$ cat src/rtl/vend_pkg.sv
// Shared definitions for the vending controller: coin codes, FSM state
// encodings and the coin-code to nickel-unit conversion.
package vend_pkg;

   // Coin acceptor codes; 3'b110 and 3'b111 are not legal coins.
   localparam logic [2:0] COIN_NONE        = 3'b000;
   localparam logic [2:0] COIN_NICKEL      = 3'b001;
   localparam logic [2:0] COIN_DIME        = 3'b010;
   localparam logic [2:0] COIN_NICKEL_DIME = 3'b011;
   localparam logic [2:0] COIN_DIME_DIME   = 3'b100;
   localparam logic [2:0] COIN_QUARTER     = 3'b101;

   typedef enum logic [2:0] {
      ST_IDLE    = 3'b000,
      ST_COLLECT = 3'b001,
      ST_VEND    = 3'b010,
      ST_CHANGE  = 3'b011
   } state_e;

   // Value of a coin code in nickel units; illegal codes and "none" are worth 0.
   function automatic logic [2:0] coin_value(input logic [2:0] code);
      case (code)
         COIN_NICKEL:      coin_value = 3'd1;
         COIN_DIME:        coin_value = 3'd2;
         COIN_NICKEL_DIME: coin_value = 3'd3;
         COIN_DIME_DIME:   coin_value = 3'd4;
         COIN_QUARTER:     coin_value = 3'd5;
         default:          coin_value = 3'd0;
      endcase
   endfunction

endpackage

$ cat src/rtl/vend_change_sel.sv
// Change picker: offers the largest single coin (quarter, dime, nickel)
// that does not exceed the remaining credit, so credit can never underflow.
module vend_change_sel
   import vend_pkg::*;
#(
   parameter int CREDIT_W = 4
) (
   input  logic [CREDIT_W-1:0] credit,
   output logic [2:0]          change_coin,
   output logic [2:0]          change_value
);

   // Largest-first coin selection.
   always_comb begin
      change_coin = COIN_NONE;
      if (credit >= CREDIT_W'(5)) begin
         change_coin = COIN_QUARTER;
      end else if (credit >= CREDIT_W'(2)) begin
         change_coin = COIN_DIME;
      end else if (credit != '0) begin
         change_coin = COIN_NICKEL;
      end
      change_value = coin_value(change_coin);
   end

endmodule

$ cat src/rtl/vend_dispense_ctrl.sv
// Vending controller: accumulates coin credit, latches a product selection,
// hands off to the dispenser, then pays change one coin per handshake.
module vend_dispense_ctrl
   import vend_pkg::*;
#(
   parameter int CREDIT_W   = 4,
   parameter int MAX_CREDIT = 15,
   parameter int PRICE0     = 3,
   parameter int PRICE1     = 4,
   parameter int PRICE2     = 5,
   parameter int PRICE3     = 7
) (
   input  logic                clock,
   input  logic                reset,
   input  logic [2:0]          coin,
   input  logic                sel_valid,
   input  logic [1:0]          sel,
   input  logic                cancel,
   input  logic                disp_ready,
   input  logic                ret_ready,
   output logic                vend,
   output logic [1:0]          vend_sel,
   output logic                change_valid,
   output logic [2:0]          change_coin,
   output logic                coin_reject,
   output logic [CREDIT_W-1:0] credit,
   output logic [2:0]          state
);

   state_e                state_q, state_d;
   logic [CREDIT_W-1:0]   credit_q, credit_d;
   logic                  vend_q, vend_d;
   logic [1:0]            vend_sel_q, vend_sel_d;
   logic                  sel_latched_q, sel_latched_d;
   logic                  change_valid_q, change_valid_d;
   logic [2:0]            change_coin_q, change_coin_d;
   logic [2:0]            change_amt_q, change_amt_d;
   logic                  coin_reject_q, coin_reject_d;

   logic [CREDIT_W-1:0]   price;
   logic [2:0]            coin_val;
   logic [CREDIT_W:0]     coin_sum;
   logic                  coin_fits;
   logic [CREDIT_W-1:0]   change_left;
   logic [2:0]            pick_coin;
   logic [2:0]            pick_value;

   // Coin acceptance: one spare bit on the sum so an over-ceiling coin cannot wrap.
   assign coin_val    = coin_value(coin);
   assign coin_sum    = {1'b0, credit_q} + (CREDIT_W+1)'(coin_val);
   assign coin_fits   = (coin_val != 3'd0) && (coin_sum <= (CREDIT_W+1)'(MAX_CREDIT));
   assign change_left = credit_q - CREDIT_W'(change_amt_q);

   // Price of the latched product.
   always_comb begin
      price = CREDIT_W'(PRICE0);
      case (vend_sel_q)
         2'd1:    price = CREDIT_W'(PRICE1);
         2'd2:    price = CREDIT_W'(PRICE2);
         2'd3:    price = CREDIT_W'(PRICE3);
         default: price = CREDIT_W'(PRICE0);
      endcase
   end

   // Next state, credit, selection, vend request and coin rejection.
   // NOTE: every signal gets a default before the case so no path leaves it unassigned (no latch).
   always_comb begin
      state_d       = state_q;
      credit_d      = credit_q;
      vend_sel_d    = vend_sel_q;
      sel_latched_d = sel_latched_q;
      vend_d        = 1'b0;
      coin_reject_d = 1'b0;
      case (state_q)
         ST_IDLE, ST_COLLECT: begin
            if (coin_fits) begin
               credit_d = coin_sum[CREDIT_W-1:0];
            end else if (coin != COIN_NONE) begin
               coin_reject_d = 1'b1;
            end
            if (state_q == ST_IDLE) begin
               if (coin_fits) begin
                  state_d = ST_COLLECT;
               end
               if (sel_valid) begin
                  vend_sel_d    = sel;
                  sel_latched_d = 1'b1;
               end
            end else if (cancel) begin
               // Abort drops the selection along with refunding the credit.
               state_d       = ST_CHANGE;
               sel_latched_d = 1'b0;
            end else if (sel_latched_q && (credit_q >= price)) begin
               // Selection is frozen on the way into VEND so the product that
               // passed the price check is the one charged.
               state_d = ST_VEND;
            end else if (sel_valid) begin
               vend_sel_d    = sel;
               sel_latched_d = 1'b1;
            end
         end
         ST_VEND: begin
            coin_reject_d = (coin != COIN_NONE);
            if (vend_q && disp_ready) begin
               credit_d      = credit_q - price;
               sel_latched_d = 1'b0;
               state_d       = (credit_q == price) ? ST_IDLE : ST_CHANGE;
            end else begin
               vend_d = 1'b1;
            end
         end
         ST_CHANGE: begin
            coin_reject_d = (coin != COIN_NONE);
            if (change_valid_q && ret_ready) begin
               credit_d = change_left;
            end
            if (credit_d == '0) begin
               state_d = ST_IDLE;
            end
         end
         default: begin
            coin_reject_d = (coin != COIN_NONE);
            state_d       = ST_IDLE;
            credit_d      = '0;
            sel_latched_d = 1'b0;
         end
      endcase
   end

   vend_change_sel #(
      .CREDIT_W (CREDIT_W)
   ) u_change_sel (
      .credit       (credit_d),
      .change_coin  (pick_coin),
      .change_value (pick_value)
   );

   // Change request for the credit that will be held next cycle.
   always_comb begin
      change_valid_d = 1'b0;
      change_coin_d  = COIN_NONE;
      change_amt_d   = 3'd0;
      if ((state_q == ST_CHANGE) && (state_d == ST_CHANGE)) begin
         change_valid_d = 1'b1;
         change_coin_d  = pick_coin;
         change_amt_d   = pick_value;
      end
   end

   // Registered state and outputs with synchronous reset.
   // NOTE: non-blocking assignments keep every flop sampling pre-edge values, avoiding order races.
   always_ff @(posedge clock) begin
      if (reset) begin
         state_q        <= ST_IDLE;
         credit_q       <= '0;
         vend_q         <= 1'b0;
         vend_sel_q     <= 2'd0;
         sel_latched_q  <= 1'b0;
         change_valid_q <= 1'b0;
         change_coin_q  <= COIN_NONE;
         change_amt_q   <= 3'd0;
         coin_reject_q  <= 1'b0;
      end else begin
         state_q        <= state_d;
         credit_q       <= credit_d;
         vend_q         <= vend_d;
         vend_sel_q     <= vend_sel_d;
         sel_latched_q  <= sel_latched_d;
         change_valid_q <= change_valid_d;
         change_coin_q  <= change_coin_d;
         change_amt_q   <= change_amt_d;
         coin_reject_q  <= coin_reject_d;
      end
   end

   assign vend         = vend_q;
   assign vend_sel     = vend_sel_q;
   assign change_valid = change_valid_q;
   assign change_coin  = change_coin_q;
   assign coin_reject  = coin_reject_q;
   assign credit       = credit_q;
   assign state        = state_q;

endmodule

$ cat config.mk
export PLATFORM = asap7
export DESIGN_NAME = vend_dispense_ctrl
export DESIGN_NICKNAME = d
export VERILOG_FILES = /design/src/rtl/vend_pkg.sv /design/src/rtl/vend_change_sel.sv /design/src/rtl/vend_dispense_ctrl.sv
export SDC_FILE = /design/constraint.sdc
export NUM_CORES = 1
export LEC_CHECK = 0
export BUFFER_PORTS_ARGS = -buffer_cell BUFx4_ASAP7_75t_R
export CORE_MARGIN = 1
export CORE_UTILIZATION = 35
export CORNER = TC
export CTS_CLUSTER_SIZE = 24
export DETAILED_ROUTE_END_ITERATION = 16
export PLACE_DENSITY = 0.61
export SLEW_MARGIN = 20
export SYNTH_ARGS = -nofsm -noshare
export SYNTH_HDL_FRONTEND = slang
export SYNTH_SLANG_ARGS = --single-unit
$ cat constraint.sdc
# times in ps, capacitances in fF
create_clock -name clock -period 440 [get_ports clock]
set_input_delay 88 -clock clock [delete_from_list [all_inputs] [get_ports clock]]
set_output_delay 88 -clock clock [all_outputs]
set_load 1 [all_outputs]
$ cat asap7_excerpts/config.mk
# Some lines of asap7/config.mk
# The design's config.mk overrides what is set with ?=.
export DONT_USE_CELLS          = *x1p*_ASAP7* *xp*_ASAP7*
export DONT_USE_CELLS          += SDF* ICG*
export PLACE_DENSITY ?= 0.60
export MIN_ROUTING_LAYER       ?= M2
export MIN_CLK_ROUTING_LAYER   ?= M4
export MAX_ROUTING_LAYER       ?= M7
$ cat asap7_excerpts/tech.lef
# Some lines of asap7/lef/asap7_tech_1x_201209.lef
LAYER M1
  TYPE ROUTING ;
  DIRECTION VERTICAL ;
  PITCH 0.036 ;
  WIDTH 0.018 ;
END M1
LAYER M2
  TYPE ROUTING ;
  DIRECTION HORIZONTAL ;
  WIDTH 0.018 ;
  PITCH 0.045 0.036 ;
END M2
LAYER M3
  TYPE ROUTING ;
  DIRECTION VERTICAL ;
  PITCH 0.036 ;
  WIDTH 0.018 ;
END M3
LAYER M4
  TYPE ROUTING ;
  DIRECTION HORIZONTAL ;
  PITCH 0.048 ;
  WIDTH 0.024 ;
END M4
LAYER M5
  TYPE ROUTING ;
  DIRECTION VERTICAL ;
  PITCH 0.048 ;
  WIDTH 0.024 ;
END M5
LAYER M6
  TYPE ROUTING ;
  DIRECTION HORIZONTAL ;
  PITCH 0.064 ;
  WIDTH 0.032 ;
END M6
LAYER M7
  TYPE ROUTING ;
  DIRECTION VERTICAL ;
  PITCH 0.064 ;
  WIDTH 0.032 ;
  TYPE ROUTING ;
  DIRECTION VERTICAL ;
END M7
# Some lines of asap7/lef/asap7sc7p5t_28_R_1x_220121a.lef
SITE asap7sc7p5t
  CLASS CORE ;
  SIZE 0.054 BY 0.270 ;
END asap7sc7p5t
$ cat asap7_excerpts/setRC.tcl
# Some lines of asap7/setRC.tcl
# kohm/um and fF/um, for estimates until the routed wires are extracted.
set_layer_rc -layer M2 -resistance 4.62311E-02 -capacitance 1.84542E-01
set_layer_rc -layer M3 -resistance 3.63251E-02 -capacitance 1.53955E-01
set_layer_rc -layer M4 -resistance 2.03083E-02 -capacitance 1.89434E-01
set_layer_rc -layer M5 -resistance 1.93005E-02 -capacitance 1.71593E-01
set_layer_rc -layer M6 -resistance 1.18619E-02 -capacitance 1.76146E-01
set_layer_rc -layer M7 -resistance 1.25311E-02 -capacitance 1.47030E-01
set_wire_rc -signal -resistance 3.23151E-02 -capacitance 1.73323E-01
set_wire_rc -clock -resistance 5.13971E-02 -capacitance 1.44549E-01
$ cat asap7_excerpts/cells.lib
/* An excerpt, not the whole library; the values are those that the flow read. It holds, for a
   selection of cell families, the type with the most instances after synthesis (run 1). Some cells
   of the worst setup path after layout (run 1) are included. Delay tables are given for some arcs
   of that path. Of an arc's conditions, only those that set its delay on the path are kept. Further
   tables are examples, with their first few index points only. Units and nominal conditions, the
   same in each file, are given once. Everything else is left out. */
/* asap7/lib/NLDM/asap7sc7p5t_AO_RVT_TT_nldm_211120.lib.gz */
library (asap7sc7p5t_AO_RVT_TT_nldm_211120) {
  delay_model : table_lookup;
  capacitive_load_unit (1,ff);
  leakage_power_unit : "1pW";
  time_unit : "1ps";
  voltage_unit : "1V";
  input_threshold_pct_fall : 50;
  input_threshold_pct_rise : 50;
  nom_temperature : 25;
  nom_voltage : 0.7;
  output_threshold_pct_fall : 50;
  output_threshold_pct_rise : 50;
  slew_lower_threshold_pct_fall : 10;
  slew_lower_threshold_pct_rise : 10;
  slew_upper_threshold_pct_fall : 90;
  slew_upper_threshold_pct_rise : 90;
  operating_conditions (PVT_0P7V_25C) {
    process : 1;
    temperature : 25;
    voltage : 0.7;
  }
  lu_table_template (delay_template_7x7_x1) {
    variable_1 : input_net_transition;
    variable_2 : total_output_net_capacitance;
  }
  cell (AO21x1_ASAP7_75t_R) {
    area : 0.08748;
    leakage_power () {
      value : 121.333;
    }
    pin (Y) {
      direction : output;
      function : "(A1 * A2) + (B)";
      max_capacitance : 46.08;
      timing () {
        related_pin : "B";
        timing_sense : positive_unate;
        timing_type : combinational;
        when : "(!A1 * A2)";
        cell_fall (delay_template_7x7_x1) {
          index_1 ("5, 10, 20, 40, 80, 160, 320");
          index_2 ("0.72, 1.44, 2.88, 5.76, 11.52, 23.04, 46.08");
          values ( \
            "20.81, 23.8612, 29.1279, 38.7999, 57.5879, 94.9455, 169.559", \
            "22.0584, 25.1099, 30.3734, 40.0511, 58.8442, 96.2096, 170.819", \
            "24.6174, 27.6486, 32.9208, 42.6057, 61.4042, 98.7667, 173.379", \
            "28.9417, 32.0751, 37.433, 47.1668, 65.987, 103.329, 177.942", \
            "35.149, 38.4277, 43.9538, 53.8348, 72.8262, 110.203, 184.794", \
            "44.1108, 47.6239, 53.3742, 63.4855, 82.4563, 120.003, 194.66", \
            "57.3373, 61.3034, 67.5283, 77.9373, 96.9572, 134.506, 209.271" \
          );
        }
      }
    }
    pin (A1) {
      direction : input;
      capacitance : 0.556025;
    }
    pin (A2) {
      direction : input;
      capacitance : 0.57002;
    }
    pin (B) {
      direction : input;
      capacitance : 0.570737;
    }
  }
}
/* asap7/lib/NLDM/asap7sc7p5t_INVBUF_RVT_TT_nldm_220122.lib.gz */
library (asap7sc7p5t_INVBUF_RVT_TT_nldm_211120) {
  cell (INVx1_ASAP7_75t_R) {
    area : 0.04374;
    leakage_power () {
      value : 51.1588;
    }
    pin (Y) {
      direction : output;
      function : "!A";
      max_capacitance : 46.08;
    }
    pin (A) {
      direction : input;
      capacitance : 0.619928;
    }
  }
}
/* asap7/lib/NLDM/asap7sc7p5t_SEQ_RVT_TT_nldm_220123.lib */
library (asap7sc7p5t_SEQ_RVT_TT_nldm_220123) {
  power_lut_template (passive_power_template_7x1) {
    variable_1 : input_transition_time;
  }
  cell (DFFHQNx1_ASAP7_75t_R) {
    area : 0.2916;
    leakage_power () {
      value : 229.737;
    }
    pin (QN) {
      direction : output;
      function : "IQN";
      max_capacitance : 46.08;
    }
    pin (CLK) {
      direction : input;
      capacitance : 0.474736;
      internal_power () {
        when : "(!D * !QN)";
        fall_power (passive_power_template_7x1) {
          index_1 ("5, 10, 20");
          values ( \
            "0.573837, 0.570405, 0.564506" \
          );
        }
      }
    }
    pin (D) {
      direction : input;
      capacitance : 0.558822;
    }
    ff (IQN,IQNN) {
      clocked_on : "CLK";
      next_state : "!D";
    }
  }
}
/* asap7/lib/NLDM/asap7sc7p5t_SIMPLE_RVT_TT_nldm_211120.lib.gz */
library (asap7sc7p5t_SIMPLE_RVT_TT_nldm_211120) {
  lu_table_template (delay_template_7x7_x1) {
    variable_1 : input_net_transition;
    variable_2 : total_output_net_capacitance;
  }
  power_lut_template (power_template_7x7_x1) {
    variable_1 : input_transition_time;
    variable_2 : total_output_net_capacitance;
  }
  cell (AND2x2_ASAP7_75t_R) {
    area : 0.08748;
    leakage_power () {
      value : 149.786;
    }
    pin (Y) {
      direction : output;
      function : "(A * B)";
      max_capacitance : 92.16;
    }
    pin (A) {
      direction : input;
      capacitance : 0.483326;
    }
    pin (B) {
      direction : input;
      capacitance : 0.526322;
    }
  }
  cell (AND4x1_ASAP7_75t_R) {
    area : 0.10206;
    pin (Y) {
      direction : output;
      function : "(A * B * C * D)";
      max_capacitance : 46.08;
      timing () {
        related_pin : "D";
        timing_sense : positive_unate;
        timing_type : combinational;
        cell_fall (delay_template_7x7_x1) {
          index_1 ("5, 10, 20, 40, 80, 160, 320");
          index_2 ("0.72, 1.44, 2.88, 5.76, 11.52, 23.04, 46.08");
          values ( \
            "15.9667, 18.724, 23.6997, 33.2189, 51.9858, 89.3761, 164.014", \
            "17.7459, 20.509, 25.4792, 35.0057, 53.7801, 91.169, 165.809", \
            "21.4189, 24.1359, 29.1128, 38.6305, 57.4073, 94.7998, 169.442", \
            "27.3522, 30.1761, 35.2053, 44.7367, 63.535, 100.932, 175.578", \
            "35.3536, 38.3396, 43.4464, 53.0912, 71.9501, 109.356, 183.979", \
            "46.1937, 49.467, 54.837, 64.4967, 83.3418, 120.844, 195.547", \
            "60.5173, 64.2591, 70.095, 79.9911, 98.8349, 136.101, 210.823" \
          );
        }
      }
    }
    pin (A) {
      direction : input;
      capacitance : 0.59462;
    }
    pin (B) {
      direction : input;
      capacitance : 0.552521;
    }
    pin (C) {
      direction : input;
      capacitance : 0.549304;
    }
    pin (D) {
      direction : input;
      capacitance : 0.567779;
    }
  }
  cell (MAJx2_ASAP7_75t_R) {
    area : 0.13122;
    pin (Y) {
      direction : output;
      function : "(A * B) + (A * C) + (B * C)";
      max_capacitance : 92.16;
      timing () {
        related_pin : "B";
        timing_sense : positive_unate;
        timing_type : combinational;
        when : "(A * !C)";
        cell_fall (delay_template_7x7_x1) {
          index_1 ("5, 10, 20, 40, 80, 160, 320");
          index_2 ("1.44, 2.88, 5.76, 11.52, 23.04, 46.08, 92.16");
          values ( \
            "28.8012, 32.3722, 38.2304, 48.3597, 67.5584, 105.135, 180.115", \
            "30.0262, 33.5623, 39.4097, 49.5988, 68.7422, 106.355, 181.335", \
            "32.8872, 36.4411, 42.274, 52.4747, 71.6122, 109.257, 184.234", \
            "39.22, 42.7396, 48.5656, 58.7827, 77.9206, 115.553, 190.526", \
            "49.059, 52.7693, 58.7839, 69.1633, 88.3922, 126.053, 201.016", \
            "62.7724, 66.7788, 72.9713, 83.4995, 102.873, 140.833, 215.784", \
            "81.632, 86.1535, 92.906, 103.718, 123.07, 160.8, 236.176" \
          );
        }
      }
    }
    pin (A) {
      direction : input;
      capacitance : 0.597618;
    }
    pin (B) {
      direction : input;
      capacitance : 1.12771;
    }
    pin (C) {
      direction : input;
      capacitance : 0.95901;
    }
  }
  cell (XNOR2x2_ASAP7_75t_R) {
    area : 0.16038;
    leakage_power () {
      value : 236.537;
    }
    pin (Y) {
      direction : output;
      function : "(A * B) + (!A * !B)";
      max_capacitance : 92.16;
      internal_power () {
        related_pin : "B";
        when : "!A";
        rise_power (power_template_7x7_x1) {
          index_1 ("5, 10");
          index_2 ("1.44, 2.88");
          values ( \
            "0.489691, 0.497529", \
            "0.485732, 0.493245" \
          );
        }
      }
    }
    pin (A) {
      direction : input;
      capacitance : 0.972655;
    }
    pin (B) {
      direction : input;
      capacitance : 0.940348;
    }
  }
}
-- After elaboration in Yosys (flattened, before gate mapping)
Index checks and enable logic that the tools add are counted.
- register bits: 19
- output and inout port bits: 15
- logic and storage cells: 90
- add/subtract/negate cells: 3
- order comparisons: 4
- equality and inequality tests: 22
- muxes and demuxes: 34
- bitwise gates (word level): 3
- reduce and logical (&&, ||, !) cells: 15
- operators by type and width (operator ; number):
    3-bit case mux with 5 select lines ; 2
    3-bit two-way mux ; 8
    3-bit by 2-bit equality test with 1-bit output (second input constant) ; 7
    3-bit case mux with 3 select lines ; 2
    4-bit two-way mux ; 4
    3-bit equality test (second input constant) ; 4
    4-bit case mux with 3 select lines ; 1
    1-bit two-way mux ; 11
    2-bit two-way mux ; 5
    3-bit by 1-bit equality test with 1-bit output (second input constant) ; 3
    3-bit AND reduction ; 2
    3-bit nonzero test ; 2
    2-bit OR reduction ; 3
    4-bit by 3-bit adder with 5-bit output ; 1
    5-bit by 4-bit <= comparator with 1-bit output (second input constant) ; 1
    1-bit logical AND ; 5
    2-bit equality test (second input constant) ; 2
    4-bit equality test ; 1
    4-bit by 2-bit greater-or-equal comparator with 1-bit output (second input constant) ; 1
    4-bit by 3-bit greater-or-equal comparator with 1-bit output (second input constant) ; 1
    4-bit greater-or-equal comparator ; 1
    4-bit logical NOT ; 1
    2-bit inequality test (second input constant) ; 2
    4-bit inequality test (second input constant) ; 1
    8 further kinds ; 10

-- Depth between registers and ports, before layout
Gate-level depths: netlist (run 1).
- depth in word-level cells: 13
- mapped depth: 11
- mapped depth without buffers: 11

-- Modules after synthesis
From an unflattened synthesis (run 1), not the netlist that was laid out.
- cell total of the unflattened synthesis: 180
- area total of the unflattened synthesis: 21.637 um2
- modules (own cells, without submodules) (module ; instances ; cells an instance ; area each (um2) ; seq. area each (um2)):
    vend_dispense_ctrl ; 1 ; 170 ; 20.820 ; 5.249
    vend_change_sel ; 1 ; 10 ; 0.816 ; 0.000

-- Least setup slack after synthesis (run 1)
OpenSTA, ideal clock, no wires.
- path type: register -> register
- from: reg credit_q[1], in the netlist credit[1]
- to: reg change_coin_q[1], in the netlist change_coin[1]
- setup time: 6.8 ps
- arrival: 372.6 ps
- data required time: 433.2 ps
- path slack: 60.6 ps
- stages on the path, launching flop included: 10
- period minus slack after synthesis: 379.4 ps
- path through: DFFHQNx1 -> FAx1 -> XOR2x2 -> AND3x1 -> XNOR2x2 -> OA21x2 -> AOI211x1 -> OR2x2 -> INVx2 -> OA211x2
- word-level cells in the longest chain between the ends: 10
- elaborated cells between the ends (all ways): 30
- ends and longest elaborated chain (element ; line ; text):
    from (decl) ; vend_dispense_ctrl.sv:31 ; logic [CREDIT_W-1:0] credit_q, credit_d;
    from (signal assigned) ; vend_dispense_ctrl.sv:165 ; credit_q <= credit_d;
    parallel branches: the longest is 10 deep, another holds 4-bit by 3-bit adder with 5-bit output ; -- ;
    to (signal assigned) ; vend_dispense_ctrl.sv:170 ; change_coin_q <= change_coin_d;
    to (decl) ; vend_dispense_ctrl.sv:36 ; logic [2:0] change_coin_q, change_coin_d;
Several ways; the timed one is not identified. The select of a mux whose other input is x is not followed.
A chain may end at the register's enable or synchronous reset.

-- Worst setup path after layout (run 1)
- from: reg vend_sel_q[0], in the netlist vend_sel[0]
- to: reg change_coin_q[1], in the netlist change_coin[1]
- word-level cells in the longest chain between the ends: 12
- elaborated cells between the ends (all ways): 24
- ends and longest elaborated chain (element ; line ; text):
    from (decl) ; vend_dispense_ctrl.sv:33 ; logic [1:0] vend_sel_q, vend_sel_d;
    from (signal assigned) ; vend_dispense_ctrl.sv:167 ; vend_sel_q <= vend_sel_d;
    2-bit equality test or 2-bit by 1-bit equality test with 1-bit output (tied branches) ; vend_dispense_ctrl.sv:57 ; case (vend_sel_q)
    3-bit case mux with 3 select lines * ; vend_dispense_ctrl.sv:57 ;
    4-bit greater-or-equal comparator ; vend_dispense_ctrl.sv:93 ; end else if (sel_latched_q && (credit_q >= price)) begin
    1-bit logical AND ; vend_dispense_ctrl.sv:93 ;
    3-bit two-way mux ; vend_dispense_ctrl.sv:93 ;
    3-bit two-way mux ; vend_dispense_ctrl.sv:89 ; end else if (cancel) begin
    3-bit two-way mux ; vend_dispense_ctrl.sv:81 ; if (state_q == ST_IDLE) begin
    3-bit case mux with 3 select lines ; vend_dispense_ctrl.sv:74 ; case (state_q)
    3-bit by 2-bit equality test with 1-bit output ; vend_dispense_ctrl.sv:143 ; if ((state_q == ST_CHANGE) && (state_d == ST_CHANGE)) begin
    1-bit logical AND ; vend_dispense_ctrl.sv:143 ;
    1-bit NOT (no line) ; -- ;
    2-bit OR reduction (no line) ; -- ;
Every way passes the cells marked *; elsewhere a longest branch is shown, timed or not.

-- The excerpt's cells in the synthesized netlist (run 1)
- instances and area (cell type ; number ; total area (um2)):
    INVx1 ; 17 ; 0.744
    DFFHQNx1 ; 15 ; 4.374
    AND2x2 ; 11 ; 0.962
    AO21x1 ; 11 ; 0.962
    XNOR2x2 ; 9 ; 1.443
    AND4x1 ; 4 ; 0.408
    MAJx2 ; 2 ; 0.262
    other types (32) ; 91 ; 10.614
    all cells ; 160 ; 19.770

-- Cell delays on the worst setup path of the routed design (run 1)
Loads are pin plus wire capacitance. Wire resistance can move a delay away from a plain table lookup.
- path type: register -> register
- clock arrival at the launching flip-flop: 44.5 ps
- arcs (cell type ; timing arc ; transitions ; wire delay to the input (ps) ; input slew (ps) ; fanout ; load (fF) ; cell delay (ps)):
    DFFHQNx1 ; CLK->QN ; rise->rise ; 0.0 ; 30.4 ; 8 ; 6.63 ; 84.2
    XNOR2x2 ; A->Y ; rise->fall ; 0.4 ; 70.0 ; 1 ; 2.12 ; 49.7
    FAx1 ; B->CON ; fall->rise ; 0.2 ; 15.3 ; 2 ; 1.86 ; 32.9
    INVx1 ; A->Y ; rise->fall ; 0.1 ; 52.7 ; 1 ; 1.24 ; 18.2
    MAJx2 ; B->Y ; fall->fall ; 0.1 ; 20.3 ; 2 ; 1.85 ; 33.9
    AND4x1 ; D->Y ; fall->fall ; 0.2 ; 16.2 ; 1 ; 0.87 ; 20.6
    AO21x1 ; B->Y ; fall->fall ; 0.1 ; 10.5 ; 1 ; 0.87 ; 22.8
    XNOR2x2 ; B->Y ; fall->rise ; 0.1 ; 11.0 ; 1 ; 0.69 ; 28.3
    AO21x1 ; A2->Y ; rise->rise ; 0.1 ; 9.7 ; 4 ; 4.11 ; 32.2
    OA211x2 ; B->Y ; rise->rise ; 0.5 ; 41.8 ; 1 ; 0.59 ; 33.2
- arrival: 402.2 ps
- data required time: 473.4 ps
- path slack: 71.2 ps

==> results of run 1 <==
[kinds of logic (layout without fill, tap and decap cells)]
logic type | Yosys count | count (layout)
XOR/XNOR | 11 | 11
AO/OA/AOI/OAI | 43 | 43
adder cells (fa/ha/maj) | 5 | 5
flip-flops | 15 | 15
AND/OR/NAND/NOR | 52 | 52
other | 1 | 1
buffers and inverters | 33 | 54
[routing by layer]
| layer | global-route usage | wire (um) |
|---|---|---|
| M2 | 0.126 | 148 |
| M3 | 0.114 | 196 |
| M7 | 0 | 0 |
| M5 | 0.0106 | 8 |
| M6 | 0 | 0 |
| M4 | 0.0243 | 48 |
[where the power goes]
group           total, W  switching [W]  internal (W)
clock          0.0000309      0.0000144     0.0000165
combinational  0.0000665      0.0000309     0.0000356
sequential     0.0000537     0.00000761     0.0000461
total           0.000151      0.0000529     0.0000982
[worst min-delay path by stage]
stage                                     from                         end  slack, ps
floorplan             vend_sel[1]$_SDFFE_PP0P_    vend_sel[1]$_SDFFE_PP0P_         75
global placement    sel_latched_q$_SDFFE_PP0P_  sel_latched_q$_SDFFE_PP0P_         79
detailed placement  sel_latched_q$_SDFFE_PP0P_  sel_latched_q$_SDFFE_PP0P_         79
CTS                                      reset        credit[0]$_SDFF_PP0_         66
global route                             reset        credit[3]$_SDFF_PP0_         67
finish                                   reset             vend$_SDFF_PP0_         67
[registers in the layout, summed over array words and instances, names as in the netlist]
name	cells
change_coin	3
change_valid	1
coin_reject	1
credit	4
sel_latched_q	1
state	2
vend	1
vend_sel	2
[through the flow]
step                      instances  power [W]   util  cell area, um^2
after global routing            235   0.000156  0.433             23.5
after global placement          231   0.000122  0.426             23.1
after floorplan                 160   0.000109      -             19.8
final                           235   0.000151  0.433             23.5
after detailed placement        231   0.000122  0.426             23.1
after CTS                       235   0.000152  0.433             23.5
[layout by cell type (no fill, tap or decap), drive strengths merged, types with 3 or more instances in the layout]
cell and instances:
INV 24, OA211 4, AO21 11, AND2 11, DFFHQN 15, AND3 9, AOI21 3, OR3 4
AND4 4, XNOR2 10, AOI221 5, NOR2 9, AO221 3, BUF 30, OA21 7, NAND2 8
FA 3
[worst register-to-register path, stage by stage (launching register included)]
cell and delay [ps]:
DFFHQNx1 84, XNOR2x2 50, FAx1 33, INVx1 18
MAJx2 34, AND4x1 21, AO21x1 23, XNOR2x2 28
AO21x1 32, OA211x2 34
[layout make-up]
cell class | instances | area share
tie cells | 1 | 0.00186
inverters | 24 | 0.0514
clock buffers | 4 | 0.0180
repair buffers | 26 | 0.111
multi-input cells | 111 | 0.565
well taps | 54 | 0.0669
flip-flops and latches | 15 | 0.186
==> qor.txt, run 1 <==
Status: complete, no violations
Gates resized, CTS repair: 0
CTS tree: built
Post-synthesis adder-cell area fraction: 0.0442
Synth Flop Type: DFFHQNx1
Post-DRT Antenna Nets: 0
Buf/Inv on CP: 1
Final slew viol count: 0
Post-layout worst setup margin: 71.2 ps
Yosys reg bits: 15
Levels on crit path: 9
Hpwl dp: 326 um
Die area: 90.5 um^2
Largest cells by area after synthesis: DFFHQNx1 22%, XNOR2x2 7.3%, AOI221x1 5.2%
Multi-input gate area: 13.3 um^2
FMAX: 2710 MHz
Clk Latency, worst-skew pair: 45 ps
Vias in the first global route: 1403
Top Family by Delay on Critical Path: compound AO/OA/AOI/OAI gates
Share of cells above drive strength 1: 0.442
Critical path peak fanout: 8
Slowest-stage cell, CP: DFFHQNx1
Die extent in y: 9.52 um
Asr flop ratio synth: 0
Hold Path Depth: 2
Commonest cells in the synthesized netlist: 17 x INVx1, 15 x DFFHQNx1, 11 x AND2x2, 11 x AO21x1
Num ports: 26
Leakage: 20.6 nW
Total track usage: 0.0569
Worst hold slack: 66.6 ps
Initial DRC Count: 9
Minimum clock period: 369 ps
WP data arrival: 402 ps
Gpl congestion: 0.496
DR vias: 1482
Largest net degree at the start of global routing: 14
Fillers: 302
H-tree depth: 1
Reg area: 4.37 um^2
NumNets Final: 196
Worst path max stage delay: 84 ps
Syn Area/Cell: 0.124 um^2
Synth top area share: 0.221
Sink Count: 15
Rows: 27
Worst Hold Class: in -> reg
Final setup TNS: 0 ps
P&R area growth vs syn: 19.1%
Pre-CTS setup slack: 58.7 ps
Max Cap Viol: 0
Power Density: 6420 mW/mm^2
DR pass1 iterations: 2
Cell chain of the critical path: XNOR2x2 -> FAx1 -> INVx1 -> MAJx2 -> AND4x1 -> AO21x1 -> XNOR2x2 -> AO21x1 -> OA211x2
Compound-Gate Fraction of Synth Area: 0.288
Post-synth cell types: 39
Post-synthesis simple-gate area fraction: 0.250
CORE AREA: 54.3 um^2
Mapped Cells: 160
Die Wd: 9.52 um
Crit path capture: change_coin[1]$_SDFF_PP0_
# DRC: 0
R2R cell count: 9
Net Count, Synth: 174
Post-CTS Setup Repair Bufs: 0
First-pass GRT wire length: 654 um
Bufs on Longest Clock Path: 2
Initial Util: 0.364
Largest area contributor in the netlist: DFFHQNx1
Reg2Reg Setup Slack: 71 ps
Worst reg2reg startpoint: vend_sel[0]$_SDFFE_PP0P_
Final hold vios: 0
Root Driver: BUFx2
Final worst-path cycle share: 0.838
Largest family of logic cells by synthesized area: compound AO/OA/AOI/OAI gates
WL per Instance: 1.71 um
Final setup fails: 0
Synth warnings: 1
Worst setup SP type: flop
Hold_buf cts: 0
Post-synthesis cell area: 19.8 um^2
Post-Route Skew: 3.42 ps
Post-synthesis sequential area ratio: 0.221
CP Launch Point: vend_sel[0]$_SDFFE_PP0P_
Slew margin rel.: 0.631
Critical path required time: 473 ps
Worst Tran Pin Value: 118 ps
Port bufs: 24
Vias per cell: 6.31
Final wirelength: 402 um
Gr ovfl total: 0
Xor and xnor fraction of the mapped netlist area: 0.0900
Critical setup path kind: reg -> reg
Crit. End Element: flop
Reg2reg end: change_coin[1]$_SDFF_PP0_
Most common cell in the netlist: INVx1
VDD IR-drop max: 0.00183 V
RSZ-0062 raised after global routing: false
Number of CTS-inserted buffers: 3
Clk slew on worst S/H paths: 30 ps
Antenna diode count: 0
No activity file was read; power rests on OpenSTA's default activity.
==> run 2, diff against run 1 <==
Settings changed: ABC_AREA set to 1, PLACE_DENSITY 0.61 to 0.6.
Clock period 440 ps to 350 ps, I/O delays scaled along.
==> run 2 against run 1 <==
Net effect:
- final area grew 10%
- via count is 1.1% lower
- synthesized area grew 11%
- power grew 45%
- clock skew hardly changed
- utilization up 0.55 points
- combinational power up 74%
- sequential share of layout area shrank 1.7 points
- count of clock-buffer cells in the layout did not move
- register-to-register slack worse by 57 ps
- die area grew 8.3%
- global-route usage decreased by 0.68 points
- critical endpoint unchanged
- largest power group unchanged
==> qor.txt, run 2 <==
Status: complete, no violations
RSZ-0062 raised after global routing: false
Worst Tran Pin Value: 83.5 ps
Bufs on Longest Clock Path: 2
Commonest non-fill, non-tap cell in the layout: INVx1
Largest area contributor in the netlist: DFFHQNx1
DR vias: 1465
Vias in the first global route: 1430
R2R cell count: 12
Worst hold start: reset
Max reg flops: 4
Vias per cell: 5.43
Post-synthesis sequential area ratio: 0.200
Synth top area share: 0.200
Initial DRC Count: 5
Hpwl dp: 330 um
Post-Route Skew: 3.40 ps
Synth warnings: 1
Antenna diode count: 0
Reg2reg end: change_coin[1]$_SDFF_PP0_
Largest cells by area after synthesis: DFFHQNx1 20%, OAI21x1 8.0%, AOI21x1 7.5%
Endpoint, Worst Hold: state[1]$_SDFF_PP0_
Die Wd: 9.90 um
Critical setup path kind: reg -> reg
Post-DRT Antenna Nets: 0
VDD IR-drop max: 0.00183 V
Worst setup SP type: flop
P&R area growth vs syn: 18.9%
Most common cell in the netlist: INVx1
Worst reg2reg startpoint: vend_sel[1]$_SDFFE_PP0P_
Initial Util: 0.369
Worst Hold Class: in -> reg
Rows: 28
Minimum clock period: 336 ps
Port bufs: 24
Yosys reg bits: 15
CORE AREA: 59.2 um^2
Share of cells above drive strength 1: 0.364
M3 routed WL: 172 um
Final wirelength: 370 um
Die area: 98.0 um^2
Clk Latency, worst-skew pair: 44 ps
Critical path required time: 384 ps
Root Driver: BUFx2
CTS tree: built
FMAX: 2980 MHz
Most frequent cells in the layout: 26 x INVx1, 24 x BUFx4, 18 x NOR2x1
First-pass GRT wire length: 631 um
Leakage: 22.7 nW
Post-synthesis cell area: 21.9 um^2
Final instance area: 26.0 um^2
Crit. End Element: flop
Syn Area/Cell: 0.118 um^2
NumNets Final: 229
M4 wire len: 20 um
Sink Count: 15
WL per Instance: 1.37 um
H-tree depth: 1
Placed Area: 25.5 um^2
# DRC: 0
Final slew viol count: 0
Max Cap Viol: 0
Post-synth cell types: 34
Final hold vios: 0
Die extent in y: 9.90 um
Clk slew on worst S/H paths: 29 ps
DR pass1 iterations: 3
Largest net degree at the start of global routing: 10
Num ports: 26
Net Count, Synth: 200
Gr ovfl total: 0
Mapped Cells: 186
Reg2Reg Setup Slack: 14 ps
Synth Flop Type: DFFHQNx1
Total track usage: 0.0501
Power Density: 8460 mW/mm^2
Critical path peak fanout: 5
Number of CTS-inserted buffers: 3
Gpl congestion: 0.520
M2 WL: 164 um
Final Core Density: 0.439
Hold Path Depth: 2
Commonest cells in the synthesized netlist: 26 x INVx1, 18 x NOR2x1, 16 x NAND2x1
Pwr Total: 0.000220 W
Asr flop ratio synth: 0
Final setup fails: 0
WP data arrival: 370 ps
Final setup TNS: 0 ps
Final worst-path cycle share: 0.959
Slew margin rel.: 0.739
==> run 2: changes by cell type after synthesis, sizes merged, moves of 4 or more <==
cell	change
OAI21	+14
NAND2	+13
INV	+12
AOI21	+11
NOR2	+10
XNOR2	-9
XOR2	+8
AND3	-6
AOI221	-5
NAND3	+5
AND4	-4
AO21	-4
OA211	-4
==> run 2: cell type report <==
class	count	area, um^2
clock buffer	4	0.423
fill	330	33.2
inverter	36	1.85
multi-input combinational	127	14.6
sequential	15	4.37
tap	56	1.63
tie	1	0.0437
timing repair buffer	31	3.06
==> run 2: repair_timing <==
action | CTS | global route
endpoints found under the setup margin | 0 | 1
setup buffers | 0 | 1
hold buffers | 0 | 0
resized for setup | 0 | 0
==> run 2: worst max path at each step <==
stage                                           end  slack [ps]  depth (start not counted)                     start
after global routing      change_coin[1]$_SDFF_PP0_           2                         12  vend_sel[1]$_SDFFE_PP0P_
after floorplan           change_coin[0]$_SDFF_PP0_           5                         11      credit[0]$_SDFF_PP0_
after detailed placement  change_coin[1]$_SDFF_PP0_          15                         13  vend_sel[0]$_SDFFE_PP0P_
final                     change_coin[1]$_SDFF_PP0_          14                         12  vend_sel[1]$_SDFFE_PP0P_
after global placement    change_coin[1]$_SDFF_PP0_          20                         13  vend_sel[0]$_SDFFE_PP0P_
after CTS                 change_coin[1]$_SDFF_PP0_          12                         13  vend_sel[0]$_SDFFE_PP0P_
==> run 2: metrics by stage <==
stage	worst slack [ps]	hold slack, ps	cells
final	14.2	40.9	270
after global routing	2.41	40.8	270
after CTS	12.1	40.4	269
after detailed placement	15.3	65.2	265
after global placement	19.9	64.5	265
after floorplan	5.34	62.6	186
==> run 2: power by group <==
group,internal (W),switching (W),leakage (nW),total [W]
clock network,0.0000208,0.0000176,0.512,0.0000383
registers,0.0000590,0.00000628,3.36,0.0000652
logic,0.0000524,0.0000638,18.8,0.000116
==> run 2: routing by layer <==
metal | global-route usage | up-vias | share of wire
M7 | 0 | - | 0
M6 | 0 | 0 | 0
M5 | 0.0177 | 0 | 0.035
M4 | 0.0153 | 19 | 0.054
M3 | 0.0959 | 52 | 0.46
M2 | 0.115 | 769 | 0.44
M1 | - | 625 | -
==> run 2: kinds of logic after synthesis <==
family                   after synthesis  synth area share
AO/OA/AOI/OAI                         47             0.247
XOR/XNOR                              10            0.0754
adder cells (fa/ha/maj)                3            0.0280
buffers and inverters                 43             0.130
flip-flops                            15             0.200
other                                  1           0.00200
AND/OR/NAND/NOR                       67             0.317
==> run 2: critical path: stages, from the launching register on <==
cell and delay, ps:
DFFHQNx1 73, XOR2x2 37, INVx1 15, FAx1 26, AND2x2 34, NOR2x1 14
NAND2x1 11, AOI21x1 13, INVx1 11, NAND3x1 26, NOR2x1 26, AOI21x1 17
AND2x4 21
==> run 3, diff against run 2 <==
Clock period 350 ps to 420 ps, I/O delays scaled along.
==> run 3 against run 2 <==
Net effect:
- non-clock buffer count down 6
- via count about the same
- critical path type unchanged
- global-route usage up 0.31 points
==> qor.txt, run 3 (same netlist as run 2, synthesis figures left out) <==
P&R area growth vs syn: 16.5%
Post-Route Skew: 3.52 ps
Die Wd: 9.90 um
Bufs on Longest Clock Path: 2
GR Util M4: 0.0128
Vias in the first global route: 1486
Gates resized, CTS repair: 0
Leakage: 21.9 nW
M2 Track Usage GR: 0.114
NumNets Final: 223
Clk Latency, worst-skew pair: 45 ps
WL per Instance: 1.50 um
Num ports: 26
Post-layout worst setup margin: 55.3 ps
Worst Hold Class: in -> reg
Multi-input gate area: 14.6 um^2
Post-CTS Setup Repair Bufs: 0
Final setup TNS: 0 ps
Worst path max stage delay: 77 ps
CORE AREA: 59.2 um^2
Minimum clock period: 365 ps
Vias per cell: 5.55
Commonest non-fill, non-tap cell in the layout: INVx1
Largest net degree at the start of global routing: 10
Worst setup SP type: flop
Cell chain of the critical path: INVx2 -> NOR2x1 -> FAx1 -> AND3x1 -> AO21x1 -> OR2x2 -> AO21x1 -> OAI21x1 -> NOR2x1 -> NAND3x1 -> OAI21x1
Port bufs: 24
Initial DRC Count: 41
Antenna diode count: 0
H-tree depth: 1
# DRC: 0
Share of cells above drive strength 1: 0.346
Power Density: 7080 mW/mm^2
Reg area: 4.37 um^2
Critical path required time: 463 ps
DR vias: 1464
Die area: 98.0 um^2
Global route hottest layer: M2
Final slew viol count: 0
WP data arrival: 408 ps
Final worst-path cycle share: 0.868
RSZ-0062 raised after global routing: false
Max reg flops: 4
Critical path peak fanout: 5
FMAX: 2740 MHz
First-pass GRT wire length: 659 um
Clk slew on worst S/H paths: 31 ps
Rows: 28
M3 usage: 0.112
DR pass1 iterations: 3
Die extent in y: 9.90 um
Gpl congestion: 0.511
Fillers: 337
Total track usage: 0.0532
Root Driver: BUFx2
Hold_buf cts: 0
Number of CTS-inserted buffers: 3
VDD IR-drop max: 0.00120 V
Most frequent cells in the layout: 26 x INVx1, 24 x BUFx4, 18 x NOR2x1
Gr ovfl total: 0
Hpwl dp: 340 um
Critical setup path kind: reg -> reg
Initial Util: 0.369
Slowest-stage cell, CP: DFFHQNx1
Final wirelength: 397 um
Status: complete, no violations
Crit. End Element: flop
Post-DRT Antenna Nets: 0
Worst Tran Pin Value: 110 ps
Sink Count: 15
CTS tree: built
Max Cap Viol: 0
Final setup fails: 0
Slew margin rel.: 0.657
Pre-CTS setup slack: 58.3 ps
Final hold vios: 0
-- run 3: cell count changes in the layout (fill, tap and decap cells not counted) --
cell   delta
BUFx3     -6
-- run 3: path summary, 6_finish.rpt --
kind                             from                   endpoint  slack, ps  cells past startpoint
max              credit[0]$_SDFF_PP0_  change_coin[0]$_SDFF_PP0_         55                     11
min                             reset        state[0]$_SDFF_PP0_         55                      2
max reg2reg      credit[0]$_SDFF_PP0_  change_coin[0]$_SDFF_PP0_         55                     11
min reg2reg  vend_sel[0]$_SDFFE_PP0P_   vend_sel[0]$_SDFFE_PP0P_         64                      1
-- run 3: per-stage QoR --
stage | hold WS (ps) | util | cell area (um^2) | instances | power [W]
6_report | 55.2 | 0.430 | 25.5 | 264 | 0.000180
5_1_grt | 52.6 | 0.430 | 25.5 | 264 | 0.000188
4_1_cts | 54.0 | 0.430 | 25.5 | 264 | 0.000182
3_5_place_dp | 65.5 | 0.423 | 25.0 | 260 | 0.000150
3_3_place_gp | 64.9 | 0.423 | 25.0 | 260 | 0.000150
2_1_floorplan | 62.6 | - | 21.9 | 186 | 0.000136
-- run 3: cell type report --
type / instances / share of cell area
Inverter: 36 / 0.0727
Clock buffer: 4 / 0.0166
Tap cell: 56 / 0.0641
Sequential cell: 15 / 0.172
Multi-Input combinational cell: 127 / 0.573
Timing Repair Buffer: 25 / 0.0997
Tie cell: 1 / 0.00172
-- run 3: per-layer routing --
| layer | part of all wire | wire length (um) | vias to the layer above |
|---|---|---|---|
| M1 | - | - | 614 |
| M6 | 0 | 0 | 0 |
| M2 | 0.42 | 165 | 779 |
| M7 | 0 | 0 | - |
| M4 | 0.055 | 22 | 16 |
| M5 | 0.033 | 13 | 0 |
| M3 | 0.49 | 196 | 55 |
-- run 3: where the power goes --
group	leakage (nW)	internal (W)	total, W	switching (W)
Sequential	3.36	0.0000492	0.0000580	0.00000879
Combinational	18.0	0.0000403	0.0000899	0.0000496
Clock	0.512	0.0000173	0.0000324	0.0000151
-- run 3: critical path: cells and delay by family, from the launching register on --
kind	cells	cell delay (ps)
AOI/OAI and AO/OA	4	95
buffers and inverters	1	33
and+or+nand+nor	5	115
DFF	1	77
adders and majority gates	1	43
